$ cat config.mk
export PLATFORM = ihp-sg13g2
export DESIGN_NAME = apb_master_arbiter
export DESIGN_NICKNAME = d
export VERILOG_FILES = /design/src/rtl/apb_master_arbiter.sv
export SDC_FILE = /design/constraint.sdc
export NUM_CORES = 1
export LEC_CHECK = 0
export BUFFER_PORTS_ARGS = -buffer_cell sg13g2_buf_4
export CAP_MARGIN = 40
export CORE_AREA = 20 20 187 190
export CTS_CLUSTER_SIZE = 5
export DETAILED_ROUTE_END_ITERATION = 12
export DIE_AREA = 0 0 207 210
export HOLD_SLACK_MARGIN = 0.12
export PLACE_DENSITY = 0.77
export SLEW_MARGIN = 20
export SYNTH_ARGS = -nofsm -noshare
export SYNTH_HDL_FRONTEND = slang
export SYNTH_SLANG_ARGS = --single-unit
$ cat constraint.sdc
create_clock -name hclk -period 1.7 [get_ports hclk]
set_clock_uncertainty 0.15 [all_clocks]
set_input_delay 0.255 -clock hclk [delete_from_list [all_inputs] [get_ports hclk]]
set_output_delay 0.255 -clock hclk [all_outputs]
set_load 0.02 [all_outputs]
$ cat src/rtl/apb_master_arbiter.sv
// apb_master_arbiter: two-port round-robin arbiter in front of a single APB
// master port. Decodes the address to a one-hot pselx, runs the SETUP/ACCESS
// phases with pready wait states and returns read data plus an error flag.
// Optional feature: define APB_TIMEOUT_EN to abort an ACCESS phase after
// TIMEOUT_CYC cycles with pready low.
module apb_master_arbiter #(
  parameter int unsigned ADDR_W      = 32,
  parameter int unsigned DATA_W      = 32,
  parameter int unsigned TIMEOUT_CYC = 16
) (
  input  logic              hclk,
  input  logic              hresetn,
  input  logic              req0,
  input  logic              req1,
  input  logic              write0,
  input  logic              write1,
  input  logic [ADDR_W-1:0] addr0,
  input  logic [ADDR_W-1:0] addr1,
  input  logic [DATA_W-1:0] wdata0,
  input  logic [DATA_W-1:0] wdata1,
  output logic              gnt0,
  output logic              gnt1,
  output logic              done0,
  output logic              done1,
  output logic [DATA_W-1:0] rdata_out,
  output logic              err_out,
  input  logic              pready,
  input  logic [DATA_W-1:0] prdata,
  output logic [2:0]        pselx,
  output logic              penable,
  output logic              pwrite,
  output logic [ADDR_W-1:0] paddr,
  output logic [DATA_W-1:0] pwdata
);

  localparam int unsigned TCNT_W = (TIMEOUT_CYC < 2) ? 1 : $clog2(TIMEOUT_CYC + 1);

`ifdef APB_TIMEOUT_EN
  localparam bit TIMEOUT_EN = 1'b1;
`else
  localparam bit TIMEOUT_EN = 1'b0;
`endif

  typedef enum logic [1:0] {
    ST_IDLE   = 2'd0,
    ST_SETUP  = 2'd1,
    ST_ACCESS = 2'd2,
    ST_RESP   = 2'd3
  } state_t;

  state_t              r_state, w_state;
  logic                r_owner, w_owner;
  logic                r_prio, w_prio;
  logic                r_write, w_write;
  logic [ADDR_W-1:0]   r_addr, w_addr;
  logic [DATA_W-1:0]   r_wdata, w_wdata;
  logic [2:0]          r_sel, w_sel;
  logic [TCNT_W-1:0]   r_tcnt, w_tcnt;
  logic [TCNT_W-1:0]   w_tcnt_inc;
  logic                w_win;
  logic                w_apb;
  logic                w_pen;
  logic                w_done;
  logic                w_err;
  logic [DATA_W-1:0]   w_rdata;

  // Registered output images (next values computed in the combinational block)
  logic                r_gnt0, r_gnt1, r_done0, r_done1, r_err, r_penable, r_pwrite;
  logic [2:0]          r_pselx;
  logic [ADDR_W-1:0]   r_paddr;
  logic [DATA_W-1:0]   r_pwdata, r_rdata;
  logic                w_gnt0, w_gnt1, w_done0, w_done1, w_err_o, w_penable, w_pwrite;
  logic [2:0]          w_pselx;
  logic [ADDR_W-1:0]   w_paddr;
  logic [DATA_W-1:0]   w_pwdata, w_rdata_o;

  // Top six address bits select one of three 64 MB slave windows
  function automatic logic [2:0] decode(input logic [ADDR_W-1:0] a);
    logic [5:0] top;
    top = a[ADDR_W-1 -: 6];
    case (top)
      6'h20:   decode = 3'b001;
      6'h21:   decode = 3'b010;
      6'h22:   decode = 3'b100;
      default: decode = 3'b000;
    endcase
  endfunction

  assign w_tcnt_inc = r_tcnt + TCNT_W'(1);

  // Next-state, arbitration, request latch and next output values
  always_comb begin
    w_state = r_state;
    w_owner = r_owner;
    w_prio  = r_prio;
    w_write = r_write;
    w_addr  = r_addr;
    w_wdata = r_wdata;
    w_sel   = r_sel;
    w_tcnt  = r_tcnt;
    w_win   = 1'b0;
    w_apb   = 1'b0;
    w_pen   = 1'b0;
    w_done  = 1'b0;
    w_err   = 1'b0;
    w_rdata = '0;

    unique case (r_state)
      ST_IDLE: begin
        if (req0 || req1) begin
          // Both requesting: the pointer names the port not served last
          w_win   = (req0 && req1) ? r_prio : req1;
          w_owner = w_win;
          w_prio  = ~w_win;
          w_write = w_win ? write1 : write0;
          w_addr  = w_win ? addr1  : addr0;
          w_wdata = w_win ? wdata1 : wdata0;
          w_sel   = decode(w_addr);
          if (w_sel != 3'b000) begin
            w_state = ST_SETUP;
            w_apb   = 1'b1;
          end else begin
            w_state = ST_RESP;
            w_done  = 1'b1;
            w_err   = 1'b1;
          end
        end
      end
      ST_SETUP: begin
        w_state = ST_ACCESS;
        w_tcnt  = '0;
        w_apb   = 1'b1;
        w_pen   = 1'b1;
      end
      ST_ACCESS: begin
        if (pready) begin
          w_state = ST_RESP;
          w_done  = 1'b1;
          w_rdata = r_write ? '0 : prdata;
        end else if (TIMEOUT_EN && (w_tcnt_inc == TCNT_W'(TIMEOUT_CYC))) begin
          w_state = ST_RESP;
          w_done  = 1'b1;
          w_err   = 1'b1;
        end else begin
          w_tcnt  = w_tcnt_inc;
          w_apb   = 1'b1;
          w_pen   = 1'b1;
        end
      end
      ST_RESP: begin
        w_state = ST_IDLE;
      end
      default: begin
        w_state = ST_IDLE;
      end
    endcase

    w_pselx   = w_apb ? w_sel   : 3'b000;
    w_penable = w_pen;
    w_pwrite  = w_apb ? w_write : 1'b0;
    w_paddr   = w_apb ? w_addr  : '0;
    w_pwdata  = w_apb ? w_wdata : '0;
    w_gnt0    = w_apb & ~w_owner;
    w_gnt1    = w_apb &  w_owner;
    w_done0   = w_done & ~w_owner;
    w_done1   = w_done &  w_owner;
    w_err_o   = w_err;
    w_rdata_o = w_rdata;
  end

  // State, latch and output registers
  always_ff @(posedge hclk or negedge hresetn) begin
    if (!hresetn) begin
      r_state   <= ST_IDLE;
      r_owner   <= 1'b0;
      r_prio    <= 1'b0;
      r_write   <= 1'b0;
      r_addr    <= '0;
      r_wdata   <= '0;
      r_sel     <= 3'b000;
      r_tcnt    <= '0;
      r_gnt0    <= 1'b0;
      r_gnt1    <= 1'b0;
      r_done0   <= 1'b0;
      r_done1   <= 1'b0;
      r_err     <= 1'b0;
      r_rdata   <= '0;
      r_pselx   <= 3'b000;
      r_penable <= 1'b0;
      r_pwrite  <= 1'b0;
      r_paddr   <= '0;
      r_pwdata  <= '0;
    end else begin
      r_state   <= w_state;
      r_owner   <= w_owner;
      r_prio    <= w_prio;
      r_write   <= w_write;
      r_addr    <= w_addr;
      r_wdata   <= w_wdata;
      r_sel     <= w_sel;
      r_tcnt    <= w_tcnt;
      r_gnt0    <= w_gnt0;
      r_gnt1    <= w_gnt1;
      r_done0   <= w_done0;
      r_done1   <= w_done1;
      r_err     <= w_err_o;
      r_rdata   <= w_rdata_o;
      r_pselx   <= w_pselx;
      r_penable <= w_penable;
      r_pwrite  <= w_pwrite;
      r_paddr   <= w_paddr;
      r_pwdata  <= w_pwdata;
    end
  end

  assign gnt0      = r_gnt0;
  assign gnt1      = r_gnt1;
  assign done0     = r_done0;
  assign done1     = r_done1;
  assign err_out   = r_err;
  assign rdata_out = r_rdata;
  assign pselx     = r_pselx;
  assign penable   = r_penable;
  assign pwrite    = r_pwrite;
  assign paddr     = r_paddr;
  assign pwdata    = r_pwdata;

endmodule

## Word level (Yosys, flattened, before mapping)

Cells that the tools add are included.

- Bits in registers: 178
- Bits in latches: 0
- RAM bits: 0
- Memory bits (read-only): 0
- Bits of input ports: 167
- Output and inout bits: 106
- Word-level logic and storage cells: 76
- Memories kept: 0

- Add/sub/neg operators: 0
- $mul: 0
- Divide/modulo/power cells: 0
- Order comparisons: 0
- Equality and inequality tests: 8
- Shifts and indexed selects: 0
- Mux-type cells: 38
- Bitwise gates (word level): 6
- Reductions and logical operators: 6

Operators with widths:

| cell | number |
|---|---|
| two-way mux 32 bit | 11 |
| == test 6 bit (second input constant) | 3 |
| two-way mux 3 bit | 5 |
| two-way mux 1 bit | 14 |
| one-hot mux 3 bit (3 select lines) | 1 |
| one-hot mux 2 bit (4 select lines) | 1 |
| two-way mux 2 bit | 3 |
| bitwise AND 1 bit | 4 |
| == test 2 bit (second input constant) | 2 |
| != test 2 bit (second input constant) | 2 |
| one-hot mux 1 bit (2 select lines) | 2 |
| AND reduction 2 bit | 2 |
| one-hot mux 1 bit (3 select lines) | 1 |
| nonzero test 3 bit | 1 |
| == test 2 x 1 -> 1 bit (second input constant) | 1 |
| zero test 2 bit | 1 |
| NOT 1 bit | 2 |
| logical AND 1 bit | 1 |
| logical OR 1 bit | 1 |

## Depth between registers and ports, before layout

- Word-level depth: 12
- Gate-level depth with buffers: 9
- Mapped depth without buffers: 6

## Least setup slack after synthesis

Ideal clock, no wire load.

- Path kind: input to register
- From: input addr0[28]
- To: register r_paddr[27] (netlist: paddr[27])
- Library setup time: 116 ps
- Arrival: 1113 ps
- Required time: 1434 ps
- Setup slack: 321 ps
- Stages on the path: 8
- Buffers on the path: 3
- Cell sequence: nand2b_2 -> or4_1 -> mux2_2 -> o21ai_1 -> buf_4 -> buf_16 -> buf_8 -> and2_1

- Word-level cells in the longest chain between the ends: 10
- Elaborated cells between the ends (all ways): 12
- Classes of those cells: eq/ne (3); mux (8); reduce/logical (1)

Ends and longest elaborated chain:

| what | RTL line | text |
|---|---|---|
| start: declaration | 17 | `input logic [ADDR_W-1:0] addr0,` |
| two-way mux 32 bit * | 116 | `w_addr = w_win ? addr1 : addr0;` |
| == test 6 bit | 81 | `case (top)` |
| one-hot mux 3 bit (3 select lines) * | 81 |  |
| two-way mux 3 bit * | 110 | `if (req0 \|\| req1) begin` |
| two-way mux 3 bit * | 108 | `unique case (r_state)` |
| nonzero test 3 bit * | 119 | `if (w_sel != 3'b000) begin` |
| two-way mux 1 bit * | 119 |  |
| two-way mux 1 bit * | 110 |  |
| one-hot mux 1 bit (3 select lines) * | 108 |  |
| two-way mux 32 bit * | 161 | `w_paddr = w_apb ? w_addr : '0;` |
| named net w_paddr[27] | 74 | `logic [ADDR_W-1:0] w_paddr;` |
| end signal: assignment | 211 | `r_paddr <= w_paddr;` |
| end: declaration | 70 | `logic [ADDR_W-1:0] r_paddr;` |

The timed path passes the listed nets; every way through them passes the cells marked *. The select of a mux whose other input is x is not followed.
A chain may end at the register's enable or synchronous reset.

## Final worst setup path

- From: input addr0[28]
- To: register r_pwdata[0] (netlist: pwdata[0])

- Word-level cells in the longest chain between the ends: 10
- Elaborated cells between the ends (all ways): 12
- Classes of those cells: eq/ne (3); mux (8); reduce/logical (1)

Ends and longest elaborated chain:

| what | RTL line | text |
|---|---|---|
| two-way mux 32 bit * | 116 |  |
| == test 6 bit | 81 |  |
| one-hot mux 3 bit (3 select lines) * | 81 |  |
| two-way mux 3 bit * | 110 |  |
| two-way mux 3 bit * | 108 |  |
| nonzero test 3 bit * | 119 |  |
| two-way mux 1 bit * | 119 |  |
| two-way mux 1 bit * | 110 |  |
| one-hot mux 1 bit (3 select lines) * | 108 |  |
| two-way mux 32 bit * | 162 | `w_pwdata = w_apb ? w_wdata : '0;` |
| named net w_pwdata[0] | 75 | `logic [DATA_W-1:0] w_pwdata, w_rdata_o;` |
| end signal: assignment | 212 | `r_pwdata <= w_pwdata;` |
| end: declaration | 71 | `logic [DATA_W-1:0] r_pwdata, r_rdata;` |

Marked as above.

==> qor.csv <==
stage,metric,value,unit
outcome,outcome,"complete, but fails checks",
outcome,failing checks,max-fanout violations,
synthesis,Post-Syn Nets,660,
clock_tree,CTS root buffer,buf_8,
detailed_routing,total iterations of the first detailed-routing run,4,
detailed_routing,Final ANT Viol Nets,0,
floorplan,Die Ht,210,um
final_layout,ratio of cells with drive above 1 in the final layout,33.99,%
synthesis,Synth warnings,1,
timing,Final setup viols,0,
timing,Setup WS post-layout,0.02004,ns
synthesis,Yosys reg bits,178,
final_layout,ant diodes,0,
critical_path,Buf/Inv on CP,4,
detailed_routing,1st-iter DRT viols,336,
power_and_ir_drop,leakage,0.6597,uW
clock_tree,CTS tree,done,
timing,Tmin final,1.680,ns
run,# Max-Cap Violations,0,
timing,max-fanout violation count,1,
critical_path,"delay-heaviest family, CP",buffers and inverters,
synthesis,sequential area share after synthesis,67.40,%
grt,GRT Total Usage,11.16,%
grt,vias in the first global route,6435,
critical_path,crit path DAT,1.78,ns
critical_path,Worst path slowest cell,dlygate4sd3_1,
final_layout,post-route insts no fill,1059,
placement,Place WS,0.04857,ns
critical_path,CP Data Required Time,1.80,ns
detailed_routing,Routed wire per std cell,34.59,um
timing,worst slew pin tran,0.3363,ns
floorplan,IO Count,273,
timing,final setup TNS,0,ns
critical_path,Worst Path Max Fanout,8,
grt,antenna violations before repair,0,
clock_tree,Num CTS Buffers,49,
power_and_ir_drop,Total Power,17180,uW
detailed_routing,DRC,0,
placement,final RePlAce weighted congestion,0.5667,
grt,gr ovfl total,0,
floorplan,Die Width,207,um
power_and_ir_drop,internal power,13430,uW
grt,first-pass GRT wire length,53.24,mm
grt,largest net degree at the start of global routing,17,
detailed_routing,total wire length,36.63,mm
floorplan,Core Area,27700,um2
power_and_ir_drop,Reg power frac,49.1,%
timing,final hold vios,0,
final_layout,Fillers,874,
placement,post-DP HPWL,23.03,mm
final_layout,Final #Nets,1214,
critical_path,critical path startpoint category,primary input,
synthesis,Yosys cell types,25,
clock_tree,H-tree level count,5,
critical_path,CP Class,in -> reg,
timing,RSZ-0062 raised after global routing,no,
timing,final worst-path cycle share,98.82,%
power_and_ir_drop,Gate power share,26.5,%
floorplan,row cnt,44,
power_and_ir_drop,clock share of power,24.4,%
critical_path,Worst setup EP type,register,
critical_path,"Cell Chain, Critical Path","dlygate4sd3_1, buf_4, nand2b_2, or4_1, mux2_2, o21ai_1, buf_4, buf_4, and2_1",
synthesis,"Top FF cell, synth",dfrbpq_1,
timing,Max Freq,595.3,MHz
synthesis,Synth Cell Area,12940,um2
placement,I/O Buffers,272,
final_layout,area grow syn2layout,67.42,%
placement,Inst Count DP,824,
power_and_ir_drop,Power Dens Cells,793.3,nW/um2
clock_tree,clock latency on the worst-skew pair,0.37,ns
min_path,Hold Crit Class,reg -> reg,
timing,Final Max Slew Viols,0,
timing,max_slew headroom,86.59,%
floorplan,Die Area,43470,um2
clock_tree,clk buf depth,3,
power_and_ir_drop,Sw Share,21.87,%
clock_tree,clk slew on worst S/H paths,0.03,ns
power_and_ir_drop,worst vdd ir,0.008715,V
critical_path,CP max stage delay,0.39,ns
clock_tree,Sink Count,178,
floorplan,# Taps,0,
critical_path,Most common cell on crit path,buf_4,
synthesis,syn avg cell area,26.24,um2
floorplan,Initial Util,46.71,%
detailed_routing,vias post-DR,5977,
synthesis,Post-Syn Instances,493,
power_and_ir_drop,sw power,3758,uW
detailed_routing,vias per cell,5.644,
timing repair:
action	4_1_cts	5_1_grt
setup endpoints to repair	0	46
hold buffers	169	0
endpoints found under the hold margin	156	0
resized for setup	0	12
setup buffers	0	3
cell type report:
type	count	area (um2)	share of cell area, %
Sequential cell	178	8720	40.25
Timing Repair Buffer	531	7544	34.83
Multi-Input combinational cell	284	3801	17.55
Clock buffer	49	1504	6.944
Clock inverter	14	76.20	0.3518
Inverter	3	16.33	0.07538
worst reg2reg max path: stages, from the launching register on:
cell and delay, ns:
dfrbpq_1 0.19, nor2_1 0.14, nor2b_2 0.19, buf_4 0.15, buf_1 0.10, mux2_1 0.17
dlygate4sd3_1 0.40
metal layers:
| layer | up-vias | track usage [%] | wire [um] |
|---|---|---|---|
| Metal1 | 2943 | - | - |
| Metal2 | 2860 | 29.71 | 20020 |
| Metal3 | 172 | 15.39 | 14760 |
| Metal4 | 2 | 1.149 | 1845 |
| Metal5 | - | 0 | 2 |
state kept, by name (all words and copies together) (netlist names), 2 cells and up:
register / flops
pselx: 3
paddr: 32
pwdata: 32
r_sel: 3
r_addr: 32
r_wdata: 32
r_state: 2
rdata_out: 32
logic make-up (layout without fill, tap and decap cells):
kind of cell,count (synthesis),count (layout),share of synthesized area (%)
buf+inv,31,597,3.281
flops,178,178,67.40
mux,132,132,18.52
simple gates,143,143,10.12
compound gates,9,9,0.6728
cell usage after synthesis, drive strengths merged (3+ instances only):
master  instances  area [um2]
and2          103       934.4
nor2b           3       27.22
nand2           8       58.06
buf            28       408.2
nand2b          8       88.91
nor2            7       50.80
mux2          132        2397
nand3           5       45.36
dfrbpq        178        8720
a21oi           4       36.29
o21ai           3       27.22
inv             3       16.33
power by group through the flow:
stage | logic, uW | registers [uW] | clock network, uW
final | 4550 | 8440 | 4190
after global routing | 4870 | 8530 | 4410
after CTS | 4430 | 8430 | 4170
after detailed placement | 4110 | 8460 | 0
after global placement | 4030 | 8440 | 0
after floorplan | 1930 | 8820 | 0
through the flow:
step | instance area, um2 | hold WS, ns | utilization (%)
final | 21660 | 0.1512 | 78.20
after global routing | 21660 | 0.1711 | 78.20
after CTS | 21590 | 0.1553 | 77.94
after detailed placement | 17250 | 0.1424 | 62.27
after global placement | 17240 | 0.1270 | 62.25
after floorplan | 12940 | 0.1154 | -
path summary, 6_finish.rpt:
kind,startpoint,endpoint,slack [ns],depth (start not counted)
worst max-delay path,addr0[28],pwdata[0],0.02,9
worst min-delay path,r_sel[2],pselx[2],0.15,2
worst max register to register,r_state[1],r_wdata[3],0.09,6
worst min register to register,r_sel[2],pselx[2],0.15,2
max in group asynchronous,hresetn,rdata_out[3],0.53,5
min in group asynchronous,hresetn,rdata_out[19],0.48,3
cells in the final DEF (no fill, tap or decap), types with 4 or more instances in the layout:
master and n:
and2_1 103, inv_1 17, dfrbpq_1 178, buf_2 20, buf_1 57, buf_8 39, nor2_1 7, buf_4 279
nand2b_1 5, nand3_1 5, dlygate4sd3_1 168, buf_16 16, nand2_1 7, mux2_1 131, a21oi_1 4
(Power assumes the default switching activity.)
